File: src/rtl/armleocpu_load_sequencer.sv
`default_nettype none
// ============================================================================
// Module      : armleocpu_load_sequencer
// Description : Memory-stage load controller. Accepts one load at a time,
//               screens type/alignment, performs a word-aligned bus read with
//               a bounded wait, extracts and extends the addressed
//               byte/half/word, and returns data or a cause to writeback.
// Revision    : 1.0 - initial release
// ============================================================================
module armleocpu_load_sequencer #(
    parameter int TIMEOUT_CYCLES = 255
) (
    input  logic        clk,
    input  logic        rst_n,
    // request from execute/memory stage
    input  logic        req_valid,
    output logic        req_ready,
    input  logic [31:0] req_addr,
    input  logic [2:0]  req_type,
    input  logic [4:0]  req_rd,
    input  logic        flush,
    // data-cache read port
    output logic        mem_valid,
    input  logic        mem_ready,
    output logic [31:0] mem_addr,
    input  logic        mem_rvalid,
    input  logic [31:0] mem_rdata,
    input  logic        mem_rerr,
    // response to writeback
    output logic        resp_valid,
    input  logic        resp_ready,
    output logic [31:0] resp_data,
    output logic [4:0]  resp_rd,
    output logic [2:0]  resp_cause
);

    // RISC-V funct3 load encodings
    localparam logic [2:0] c_LOAD_BYTE   = 3'b000;
    localparam logic [2:0] c_LOAD_HALF   = 3'b001;
    localparam logic [2:0] c_LOAD_WORD   = 3'b010;
    localparam logic [2:0] c_LOAD_BYTE_U = 3'b100;
    localparam logic [2:0] c_LOAD_HALF_U = 3'b101;

    // response causes
    localparam logic [2:0] c_CAUSE_OK       = 3'd0;
    localparam logic [2:0] c_CAUSE_MISALIGN = 3'd1;
    localparam logic [2:0] c_CAUSE_BADTYPE  = 3'd2;
    localparam logic [2:0] c_CAUSE_BUSERR   = 3'd3;
    localparam logic [2:0] c_CAUSE_TIMEOUT  = 3'd4;

    // timeout counter sized to hold TIMEOUT_CYCLES; a zero value disables it
    localparam int               c_CNT_W      = (TIMEOUT_CYCLES > 0) ? $clog2(TIMEOUT_CYCLES + 1) : 1;
    localparam logic [c_CNT_W-1:0] c_TIMEOUT  = c_CNT_W'(TIMEOUT_CYCLES);
    localparam logic             c_TIMEOUT_EN = (TIMEOUT_CYCLES > 0);

    typedef enum logic [2:0] {
        S_IDLE  = 3'd0,
        S_ADDR  = 3'd1,
        S_DATA  = 3'd2,
        S_RESP  = 3'd3,
        S_DRAIN = 3'd4
    } state_t;

    state_t             r_state;
    logic               r_req_ready;
    logic               r_mem_valid;
    logic [31:0]        r_mem_addr;
    logic               r_resp_valid;
    logic [31:0]        r_resp_data;
    logic [4:0]         r_resp_rd;
    logic [2:0]         r_resp_cause;
    logic [2:0]         r_type;
    logic [1:0]         r_off;
    logic [c_CNT_W-1:0] r_cnt;
    logic               r_flush_pend;   // flush seen in ADDR before the handshake
    logic               r_timed_out;    // current response is a timeout
    logic               r_late_beat;    // timed-out read's beat already arrived

    logic               w_type_legal;
    logic               w_misaligned;
    logic [31:0]        w_shifted;
    logic [31:0]        w_load_data;
    logic [c_CNT_W-1:0] w_cnt_next;

    assign req_ready  = r_req_ready;
    assign mem_valid  = r_mem_valid;
    assign mem_addr   = r_mem_addr;
    assign resp_valid = r_resp_valid;
    assign resp_data  = r_resp_data;
    assign resp_rd    = r_resp_rd;
    assign resp_cause = r_resp_cause;

    assign w_cnt_next = r_cnt + c_CNT_W'(1);

    // Screen the incoming request: legal type and natural alignment
    always_comb begin
        w_type_legal = 1'b0;
        w_misaligned = 1'b0;
        case (req_type)
            c_LOAD_BYTE, c_LOAD_BYTE_U: w_type_legal = 1'b1;
            c_LOAD_HALF, c_LOAD_HALF_U: begin
                w_type_legal = 1'b1;
                w_misaligned = req_addr[0];
            end
            c_LOAD_WORD: begin
                w_type_legal = 1'b1;
                w_misaligned = (req_addr[1:0] != 2'b00);
            end
            default: w_type_legal = 1'b0;
        endcase
    end

    // Align the addressed lane to bit 0 and extend according to the load type
    always_comb begin
        w_shifted = mem_rdata >> {r_off, 3'b000};
        case (r_type)
            c_LOAD_BYTE:   w_load_data = {{24{w_shifted[7]}}, w_shifted[7:0]};
            c_LOAD_BYTE_U: w_load_data = {24'h000000, w_shifted[7:0]};
            c_LOAD_HALF:   w_load_data = {{16{w_shifted[15]}}, w_shifted[15:0]};
            c_LOAD_HALF_U: w_load_data = {16'h0000, w_shifted[15:0]};
            default:       w_load_data = w_shifted;
        endcase
    end

    // Sequencer: state and all registered outputs
    always_ff @(posedge clk or negedge rst_n) begin
        if (!rst_n) begin
            r_state      <= S_IDLE;
            r_req_ready  <= 1'b0;
            r_mem_valid  <= 1'b0;
            r_mem_addr   <= 32'h0;
            r_resp_valid <= 1'b0;
            r_resp_data  <= 32'h0;
            r_resp_rd    <= 5'h0;
            r_resp_cause <= c_CAUSE_OK;
            r_type       <= 3'h0;
            r_off        <= 2'h0;
            r_cnt        <= '0;
            r_flush_pend <= 1'b0;
            r_timed_out  <= 1'b0;
            r_late_beat  <= 1'b0;
        end else begin
            case (r_state)
                S_IDLE: begin
                    r_req_ready <= 1'b1;
                    if (req_valid && r_req_ready) begin
                        r_req_ready  <= 1'b0;
                        r_type       <= req_type;
                        r_off        <= req_addr[1:0];
                        r_resp_rd    <= req_rd;
                        r_flush_pend <= 1'b0;
                        r_timed_out  <= 1'b0;
                        r_late_beat  <= 1'b0;
                        // unknown type outranks misalignment; neither touches the bus
                        if (!w_type_legal) begin
                            r_resp_valid <= 1'b1;
                            r_resp_data  <= 32'h0;
                            r_resp_cause <= c_CAUSE_BADTYPE;
                            r_state      <= S_RESP;
                        end else if (w_misaligned) begin
                            r_resp_valid <= 1'b1;
                            r_resp_data  <= 32'h0;
                            r_resp_cause <= c_CAUSE_MISALIGN;
                            r_state      <= S_RESP;
                        end else begin
                            r_mem_valid <= 1'b1;
                            r_mem_addr  <= {req_addr[31:2], 2'b00};
                            r_state     <= S_ADDR;
                        end
                    end
                end

                S_ADDR: begin
                    // the address phase is never abandoned; a flush only redirects
                    if (mem_ready) begin
                        r_mem_valid  <= 1'b0;
                        r_cnt        <= '0;
                        r_flush_pend <= 1'b0;
                        r_state      <= (flush || r_flush_pend) ? S_DRAIN : S_DATA;
                    end else if (flush) begin
                        r_flush_pend <= 1'b1;
                    end
                end

                S_DATA: begin
                    if (flush) begin
                        if (mem_rvalid) begin
                            r_req_ready <= 1'b1;
                            r_state     <= S_IDLE;
                        end else begin
                            r_state <= S_DRAIN;
                        end
                    end else if (mem_rvalid) begin
                        r_resp_valid <= 1'b1;
                        r_resp_data  <= mem_rerr ? 32'h0 : w_load_data;
                        r_resp_cause <= mem_rerr ? c_CAUSE_BUSERR : c_CAUSE_OK;
                        r_state      <= S_RESP;
                    end else if (c_TIMEOUT_EN) begin
                        r_cnt <= w_cnt_next;
                        if (w_cnt_next == c_TIMEOUT) begin
                            r_resp_valid <= 1'b1;
                            r_resp_data  <= 32'h0;
                            r_resp_cause <= c_CAUSE_TIMEOUT;
                            r_timed_out  <= 1'b1;
                            r_late_beat  <= 1'b0;
                            r_state      <= S_RESP;
                        end
                    end
                end

                S_RESP: begin
                    // a late beat arriving while the timeout response waits is consumed here
                    if (r_timed_out && mem_rvalid) begin
                        r_late_beat <= 1'b1;
                    end
                    if (flush || resp_ready) begin
                        r_resp_valid <= 1'b0;
                        // an outstanding timed-out beat must still be swallowed
                        if (r_timed_out && !r_late_beat && !mem_rvalid) begin
                            r_state <= S_DRAIN;
                        end else begin
                            r_req_ready <= 1'b1;
                            r_timed_out <= 1'b0;
                            r_late_beat <= 1'b0;
                            r_state     <= S_IDLE;
                        end
                    end
                end

                S_DRAIN: begin
                    if (mem_rvalid) begin
                        r_req_ready <= 1'b1;
                        r_timed_out <= 1'b0;
                        r_late_beat <= 1'b0;
                        r_state     <= S_IDLE;
                    end
                end

                default: begin
                    r_mem_valid  <= 1'b0;
                    r_resp_valid <= 1'b0;
                    r_req_ready  <= 1'b0;
                    r_state      <= S_IDLE;
                end
            endcase
        end
    end

endmodule
`default_nettype wire

File: config.mk
export PLATFORM = ihp-sg13g2
export DESIGN_NAME = armleocpu_load_sequencer
export DESIGN_NICKNAME = d
export VERILOG_FILES = /design/src/rtl/armleocpu_load_sequencer.sv
export SDC_FILE = /design/constraint.sdc
export NUM_CORES = 1
export LEC_CHECK = 0
export ABC_AREA = 1
export BUFFER_PORTS_ARGS = -buffer_cell sg13g2_buf_4
export CAP_MARGIN = 10
export CORE_MARGIN = 20
export CORE_UTILIZATION = 55
export CTS_BUF_LIST = sg13g2_buf_4 sg13g2_buf_8
export CTS_CLUSTER_SIZE = 4
export DETAILED_ROUTE_END_ITERATION = 12
export PLACE_DENSITY = 0.84
export SYNTH_ARGS = -nofsm -noshare
export SYNTH_HDL_FRONTEND = slang
export SYNTH_SLANG_ARGS = --single-unit
export TNS_END_PERCENT = 5
File: constraint.sdc
create_clock -name clk -period 1.5 [get_ports clk]
set_input_delay 0.15 -clock clk [delete_from_list [all_inputs] [get_ports clk]]
set_output_delay 0.15 -clock clk [all_outputs]
set_load 0.05 [all_outputs]
File: ihp-sg13g2_excerpts/config.mk
# Excerpt of ihp-sg13g2/config.mk
# The design's config.mk overrides what is set with ?=.
export DONT_USE_CELLS += \
sg13g2_lgcp_1 \
sg13g2_sighold \
sg13g2_slgcp_1 \
sg13g2_dfrbp_2
export MIN_ROUTING_LAYER    ?= Metal2
export MAX_ROUTING_LAYER    ?= Metal5
File: ihp-sg13g2_excerpts/tech.lef
# Excerpt of ihp-sg13g2/lef/sg13g2_tech.lef
LAYER Metal2
  TYPE ROUTING ;
  DIRECTION VERTICAL ;
  PITCH 0.48 ;
  WIDTH 0.20 ;
END Metal2
LAYER Metal3
  TYPE ROUTING ;
  DIRECTION HORIZONTAL ;
  PITCH 0.42 ;
  WIDTH 0.20 ;
END Metal3
LAYER Metal4
  TYPE ROUTING ;
  DIRECTION VERTICAL ;
  PITCH 0.48 ;
  WIDTH 0.20 ;
END Metal4
LAYER Metal5
  TYPE ROUTING ;
  DIRECTION HORIZONTAL ;
  PITCH 0.42 ;
  WIDTH 0.20 ;
END Metal5
# Excerpt of ihp-sg13g2/lef/sg13g2_stdcell.lef
SITE CoreSite
  CLASS CORE ;
  SIZE 0.48 BY 3.78 ;
END CoreSite
File: ihp-sg13g2_excerpts/setRC.tcl
# Excerpt of ihp-sg13g2/setRC.tcl
# kohm/um and pF/um, for estimates until the routed wires are extracted.
set_layer_rc -layer Metal2 -resistance 2.53519E-03 -capacitance 1.69121E-04
set_layer_rc -layer Metal3 -resistance 1.54329E-03 -capacitance 1.82832E-04
set_layer_rc -layer Metal4 -resistance 6.31424E-04 -capacitance 1.66454E-04
set_layer_rc -layer Metal5 -resistance 6.84051E-04 -capacitance 8.57431E-05
set_wire_rc -signal -resistance 2.07259E-03 -capacitance 1.73072E-04
set_wire_rc -clock -resistance 2.48603E-03 -capacitance 1.44812E-04
File: ihp-sg13g2_excerpts/cells.lib
/* Parts of the Liberty data used for synthesis and timing (excerpt, values as in the source). It
   holds, for a selection of cell families, the type with the most instances after synthesis. Some
   cells of the worst setup path after layout are included. Delay tables are given for some arcs of
   that path. The other tables are samples, cut to their first index points. Other cells, attributes
   and tables are omitted. */
/* ihp-sg13g2/lib/sg13g2_stdcell_typ_1p20V_25C.lib */
library (sg13g2_stdcell_typ_1p20V_25C) {
  delay_model : table_lookup;
  capacitive_load_unit (1,pf);
  leakage_power_unit : "1pW";
  time_unit : "1ns";
  voltage_unit : "1V";
  nom_temperature : 25;
  nom_voltage : 1.2;
  operating_conditions (sg13g2_stdcell_typ_1p20V_25C) {
    process : 1;
    temperature : 25;
    voltage : 1.2;
  }
  power_lut_template (POWER_7x7ds1) {
    variable_1 : input_transition_time;
    variable_2 : total_output_net_capacitance;
  }
  lu_table_template (TIMING_DELAY_7x7ds1) {
    variable_1 : input_net_transition;
    variable_2 : total_output_net_capacitance;
  }
  power_lut_template (passive_POWER_7x1ds1) {
    variable_1 : input_transition_time;
  }
  cell (sg13g2_buf_4) {
    area : 14.5152;
    pin (X) {
      direction : "output";
      function : "A";
      timing () {
        related_pin : "A";
        timing_sense : positive_unate;
        timing_type : combinational;
        cell_fall (TIMING_DELAY_7x7ds1) {
          index_1 ("0.0186, 0.0966, 0.174, 0.3294, 0.6408, 1.263, 2.5074");
          index_2 ("0.001, 0.0936, 0.156, 0.2592, 0.432, 0.72, 1.2");
          values ( \
            "0.0624446, 0.126646, 0.162059, 0.219971, 0.3164, 0.47678, 0.744084", \
            "0.0998451, 0.165055, 0.200625, 0.258456, 0.354944, 0.515315, 0.782426", \
            "0.124525, 0.191821, 0.227359, 0.285247, 0.381483, 0.541902, 0.809068", \
            "0.159644, 0.231784, 0.267445, 0.325087, 0.421314, 0.581694, 0.848629", \
            "0.206049, 0.287523, 0.324136, 0.381138, 0.476863, 0.636349, 0.903047", \
            "0.260422, 0.356317, 0.393672, 0.451581, 0.546171, 0.704788, 0.970741", \
            "0.316414, 0.433542, 0.476436, 0.536923, 0.632485, 0.792146, 1.05667" \
          );
        }
      }
    }
    pin (A) {
      direction : "input";
      capacitance : 0.00370215;
    }
  }
  cell (sg13g2_dfrbpq_1) {
    area : 48.9888;
    cell_leakage_power : 510.516;
    pin (Q) {
      direction : "output";
      function : "IQ";
    }
    pin (CLK) {
      direction : "input";
      capacitance : 0.00276968;
      internal_power () {
        rise_power (passive_POWER_7x1ds1) {
          index_1 ("0.0186, 0.0966");
          values ( \
            "0.0110468, 0.0106605" \
          );
        }
      }
    }
    pin (D) {
      direction : "input";
      capacitance : 0.00141962;
    }
    pin (RESET_B) {
      direction : "input";
      capacitance : 0.00508666;
    }
    ff (IQ,IQN) {
      clear : "RESET_B'";
      clocked_on : "CLK";
      next_state : "D";
    }
  }
  cell (sg13g2_mux2_1) {
    area : 18.144;
    cell_leakage_power : 246.339;
    pin (X) {
      direction : "output";
      function : "(!S*A0)+(S*A1)";
    }
    pin (A0) {
      direction : "input";
      capacitance : 0.00278055;
    }
    pin (A1) {
      direction : "input";
      capacitance : 0.00288461;
    }
    pin (S) {
      direction : "input";
      capacitance : 0.00505031;
    }
  }
  cell (sg13g2_nand2_1) {
    area : 7.2576;
    cell_leakage_power : 81.2456;
    pin (Y) {
      direction : "output";
      function : "!(A*B)";
      internal_power () {
        related_pin : "B";
        rise_power (POWER_7x7ds1) {
          index_1 ("0.0186, 0.0966");
          index_2 ("0.001, 0.0234, 0.039");
          values ( \
            "0.00191815, 0.00206323, 0.00203896", \
            "0.00176814, 0.00192937, 0.00193448" \
          );
        }
      }
    }
    pin (A) {
      direction : "input";
      capacitance : 0.00288593;
    }
    pin (B) {
      direction : "input";
      capacitance : 0.00297812;
    }
  }
  cell (sg13g2_nor2_1) {
    area : 7.2576;
    cell_leakage_power : 82.9235;
    pin (Y) {
      direction : "output";
      function : "!(A+B)";
    }
    pin (A) {
      direction : "input";
      capacitance : 0.00304068;
    }
    pin (B) {
      direction : "input";
      capacitance : 0.00291906;
    }
  }
  cell (sg13g2_nor2_2) {
    area : 10.8864;
    pin (Y) {
      direction : "output";
      function : "!(A+B)";
      timing () {
        related_pin : "B";
        timing_sense : negative_unate;
        timing_type : combinational;
        cell_rise (TIMING_DELAY_7x7ds1) {
          index_1 ("0.0186, 0.0966, 0.174, 0.3294, 0.6408, 1.263, 2.5074");
          index_2 ("0.001, 0.0234, 0.039, 0.0648, 0.108, 0.18, 0.3");
          values ( \
            "0.0310609, 0.0993172, 0.144975, 0.219761, 0.344584, 0.552478, 0.899323", \
            "0.0515849, 0.133242, 0.179925, 0.255235, 0.380412, 0.588677, 0.935714", \
            "0.062146, 0.161613, 0.212425, 0.289809, 0.415365, 0.623506, 0.970105", \
            "0.0767924, 0.204997, 0.266687, 0.354271, 0.486423, 0.696637, 1.04305", \
            "0.0960221, 0.26652, 0.346924, 0.456857, 0.612191, 0.839146, 1.19266", \
            "0.121341, 0.34647, 0.454533, 0.599503, 0.797765, 1.07213, 1.46405", \
            "0.153764, 0.45101, 0.594452, 0.790402, 1.05603, 1.41106, 1.90204" \
          );
        }
      }
    }
    pin (A) {
      direction : "input";
      capacitance : 0.00580332;
    }
    pin (B) {
      direction : "input";
      capacitance : 0.00560432;
    }
  }
}
* Cells and area after synthesis, for the excerpt's cell types
** Instances and area
- nand2_1 :: count 118, total area 856.4 µm²
- dfrbpq_1 :: count 92, total area 4507.0 µm²
- mux2_1 :: count 43, total area 780.2 µm²
- nor2_1 :: count 43, total area 312.1 µm²
- nor2_2 :: count 10, total area 108.9 µm²
- buf_4 :: count 6, total area 87.1 µm²
- types not in the excerpt (22) :: count 272, total area 2511.1 µm²
- all cells :: count 584, total area 9162.6 µm²

* Worst setup path after layout, arc by arc
Loads are pin plus wire capacitance. Wire resistance can move a delay away from a plain table lookup.
** Launch
- Path kind :: input -> register
- Arrival at the input port :: 0.1500 ns
** Arcs
- dlygate4sd3_1 :: timing arc A -> X, edge in and out fall -> fall, wire delay to the input 0.0000 ns, slew at the input 0.0000 ns, fanout 1, output load 0.0050 pF, arc delay 0.3626 ns, output arrival 0.5126 ns
- buf_4 :: timing arc A -> X, edge in and out fall -> fall, wire delay to the input 0.0000 ns, slew at the input 0.0424 ns, fanout 3, output load 0.0131 pF, arc delay 0.0822 ns, output arrival 0.5949 ns
- o21ai_1 :: timing arc A2 -> Y, edge in and out fall -> rise, wire delay to the input 0.0002 ns, slew at the input 0.0255 ns, fanout 4, output load 0.0250 pF, arc delay 0.2300 ns, output arrival 0.8250 ns
- nand3_1 :: timing arc C -> Y, edge in and out rise -> fall, wire delay to the input 0.0006 ns, slew at the input 0.2705 ns, fanout 2, output load 0.0093 pF, arc delay 0.1751 ns, output arrival 1.0007 ns
- nor2_2 :: timing arc B -> Y, edge in and out fall -> rise, wire delay to the input 0.0001 ns, slew at the input 0.1167 ns, fanout 6, output load 0.0406 pF, arc delay 0.1923 ns, output arrival 1.1931 ns
- buf_1 :: timing arc A -> X, edge in and out rise -> rise, wire delay to the input 0.0012 ns, slew at the input 0.1852 ns, fanout 7, output load 0.0474 pF, arc delay 0.2398 ns, output arrival 1.4341 ns
- mux2_1 :: timing arc S -> X, edge in and out rise -> fall, wire delay to the input 0.0007 ns, slew at the input 0.1983 ns, fanout 1, output load 0.0126 pF, arc delay 0.2321 ns, output arrival 1.6669 ns
** End of the path
- Arrival :: 1.6672 ns
- Required time :: 1.7098 ns
- Setup slack :: 0.0426 ns

==> implementation parameters <==
Parameter                              Value

Outcome
  Run status    finished, violations left
  Violations in the final reports    fanout limit

CTS
  Clk Latency, worst-skew pair    330 ps
  Clock Sink Count    92
  Worst-path clk slew    40 ps
  CTS tree    built
  Number of H-tree branching levels    4
  Clock tree root buffer cell    buf_4
  Clock buffer count from CTS    17
  Maximum number of buffers from clock root to sink    2

Floorplanning
  Top-level port count    155
  DIE WIDTH    169 um
  Die area    0.0286 mm^2
  Die height    169 um
  Effective utilization at floorplan    0.571
  Placeable core area    0.0160 mm^2
  Number of rows in the core area    33
  # Taps    0

Layout
  Fillcell total    661
  Share of cells above drive strength 1    0.281
  Post-layout nets    910
  Count of inserted antenna diode cells    0
  Area overhead of the layout relative to synthesis    36.7%
  Multi-input logic area    0.00403 mm^2
  Seq. cell area    0.00451 mm^2
  Utilization after layout    0.781

Drt
  Via-to-Cell Ratio    5.81
  First-pass DRT Iterations    4
  Number of nets with antenna violations after detailed routing    0
  Wire length after detailed routing    21900 um
  DR DRC count    0
  Number of design-rule violations left by the first detailed-router iteration    253
  DR vias    4836
  Routed length per instance    26.3 um

Setup path
  Launching element type of the critical path    input pin
  Largest driver fanout on the critical path    7
  Class of the most critical setup path    in2reg
  CP Capture Type    flip-flop
  Required time of the critical path    1710 ps
  Data arrival, critical path    1670 ps

Placement
  Pre-CTS worst setup slack    23.3 ps
  DP Wirelength    17200 um
  Final GP Congestion    0.555
  Port Buf Inserts    152

GRT
  Vias in the first global route    4846
  First-pass GRT wire length    32700 um
  GR Util All Layers    0.0998
  Largest net degree at the start of global routing    17
  Total gr overflow    0
  Antenna violations before repair    0

Timing
  Final worst path period share    0.972
  Final Max Slew Viols    0
  Fin crit period    1460 ps
  Number of max-fanout violations in the final report    1
  Hold Fails Final Rpt    0
  Number of setup violations in the final report    0
  Setup slack after layout    42.6 ps
  Slew at the pin with the worst max-slew slack    306 ps
  Fin Setup TNS    0 ps
  Headroom to the max-slew limit    0.878
  Highest clock rate    0.686 GHz
  Smallest hold slack    14.8 ps
  Setup skew after layout    6.55 ps

Synthesis
  Register bit total from synthesis    92
  Post-Synthesis Cells    584
  Post-synthesis area per instance    15.7 um^2
  Cell area after technology mapping    0.00916 mm^2
  Number of unique standard cell types used by synthesis    28
  Total of warnings raised by yosys    1
  Fraction of the yosys area taken by sequential cells    0.492

Pwr
  Leakage power total    327 nW
  Pwr Density    859 mW/mm^2
  Net Sw Frac    0.349
  Worst IR drop on VDD    13200 uV
  Part of the power in combinational logic    0.418
  Part of the total power dissipated in the clock network    0.134
  Internal power    7.01 mW
  Sw power    3.76 mW
  Reg power frac    0.448

Flow run
  Number of max-cap violations    0

Hold path
  Worst hold-check path type    in2reg
## power groups by stage
stage	sequential, mW	combinational [mW]	clock, mW
floorplan	5.75	1.95	0
global placement	4.80	4.25	0
detailed placement	4.84	4.32	0
CTS	4.80	4.36	1.46
global route	4.88	4.83	1.54
finish	4.82	4.50	1.45
## per-stage QoR
step	total power [mW]	area (um^2)	cells
detailed placement	9.16	11500	772
global placement	9.04	11500	772
floorplan	7.69	9170	585
global route	11.3	12500	832
CTS	10.6	12100	804
finish	10.8	12500	832
## final timing paths
kind                                    start            end  slack [ps]  cells past startpoint
worst max register to register       r_cnt[1]  resp_data[17]          90                     10
worst min register to register  resp_cause[2]  resp_cause[2]         290                      2
worst min-delay path                req_rd[3]     resp_rd[3]          10                      2
max in group asynchronous               rst_n    mem_addr[5]         960                      3
min in group asynchronous               rst_n  resp_cause[0]          20                      1
worst max-delay path              req_type[0]   mem_addr[15]          40                      7
## routing by layer
metal,vias to the layer above,routed length [um],GRT usage
Metal1,2493,-,-
Metal2,2252,12700,0.268
Metal3,88,8830,0.146
Metal4,3,373,0
Metal5,-,22,0
## state kept, by name (all words and copies together) (netlist names)
signal / cells
mem_addr: 30
mem_valid: 1
r_cnt: 8
r_flush_pend: 1
r_late_beat: 1
r_off: 2
r_state: 3
r_timed_out: 1
r_type: 3
req_ready: 1
resp_cause: 3
resp_data: 32
resp_rd: 5
resp_valid: 1
## what timing repair did
action	4_1_cts	5_1_grt
resized for setup	1	12
hold buffers	11	18
setup buffers	0	10
endpoints found under the setup margin	2	40
pin swaps	0	3
endpoints found under the hold margin	11	18
## critical path, stage by stage
cell and delay [ps]:
dlygate4sd3_1 360, buf_4 80, o21ai_1 230, nand3_1 180
nor2_2 190, buf_1 240, mux2_1 230
## Yosys cell counts
cell        n  area, um^2
a21oi_1    36         327
a21oi_2     1        14.5
a221oi_1    1        14.5
a22oi_1     2        21.7
and3_1      1        12.7
buf_1      14         102
buf_2      13         118
buf_4       6        87.1
buf_8       4        94.3
dfrbpq_1   92        4510
inv_1      34         185
inv_2       2        14.5
inv_4       3        32.7
mux2_1     43         780
nand2_1   118         856
nand2_2    34         370
nand2b_1    4        36.3
nand3_1    30         272
nand3b_1    1        12.7
nand4_1    21         229
nor2_1     43         312
nor2_2     10         109
nor2b_1    17         154
nor3_1     13         118
nor3_2      1        16.3
nor4_1      3        32.7
o21ai_1    36         327
tielo       1        7.26
## layout by cell type, fill, tap and decap left out, types with 13 or more instances in the layout
| master | count |
|---|---|
| inv_1 | 38 |
| nand2_1 | 116 |
| nor3_1 | 13 |
| buf_1 | 72 |
| mux2_1 | 43 |
| nand3_1 | 30 |
| nand4_1 | 21 |
| a21oi_1 | 36 |
| buf_8 | 18 |
| nand2_2 | 36 |
| nor2b_1 | 17 |
| buf_4 | 154 |
| o21ai_1 | 36 |
| dlygate4sd3_1 | 29 |
| nor2_1 | 43 |
| dfrbpq_1 | 91 |
## final cells by class
type	instances	area share
tie	2	0.00116
inverter	39	0.0185
multi-input combinational	415	0.322
sequential	92	0.360
clock buffer	17	0.0313
timing repair buffer	263	0.266
clock inverter	4	0.00174
## cells by family after synthesis
logic type,synth area share
multiplexers,0.0851
flip-flops,0.492
AO/OA/AOI/OAI,0.0768
AND/OR/NAND/NOR,0.276
buffers and inverters,0.0691
other,0.000792
Note: power is estimated with default switching activity, not from simulation.
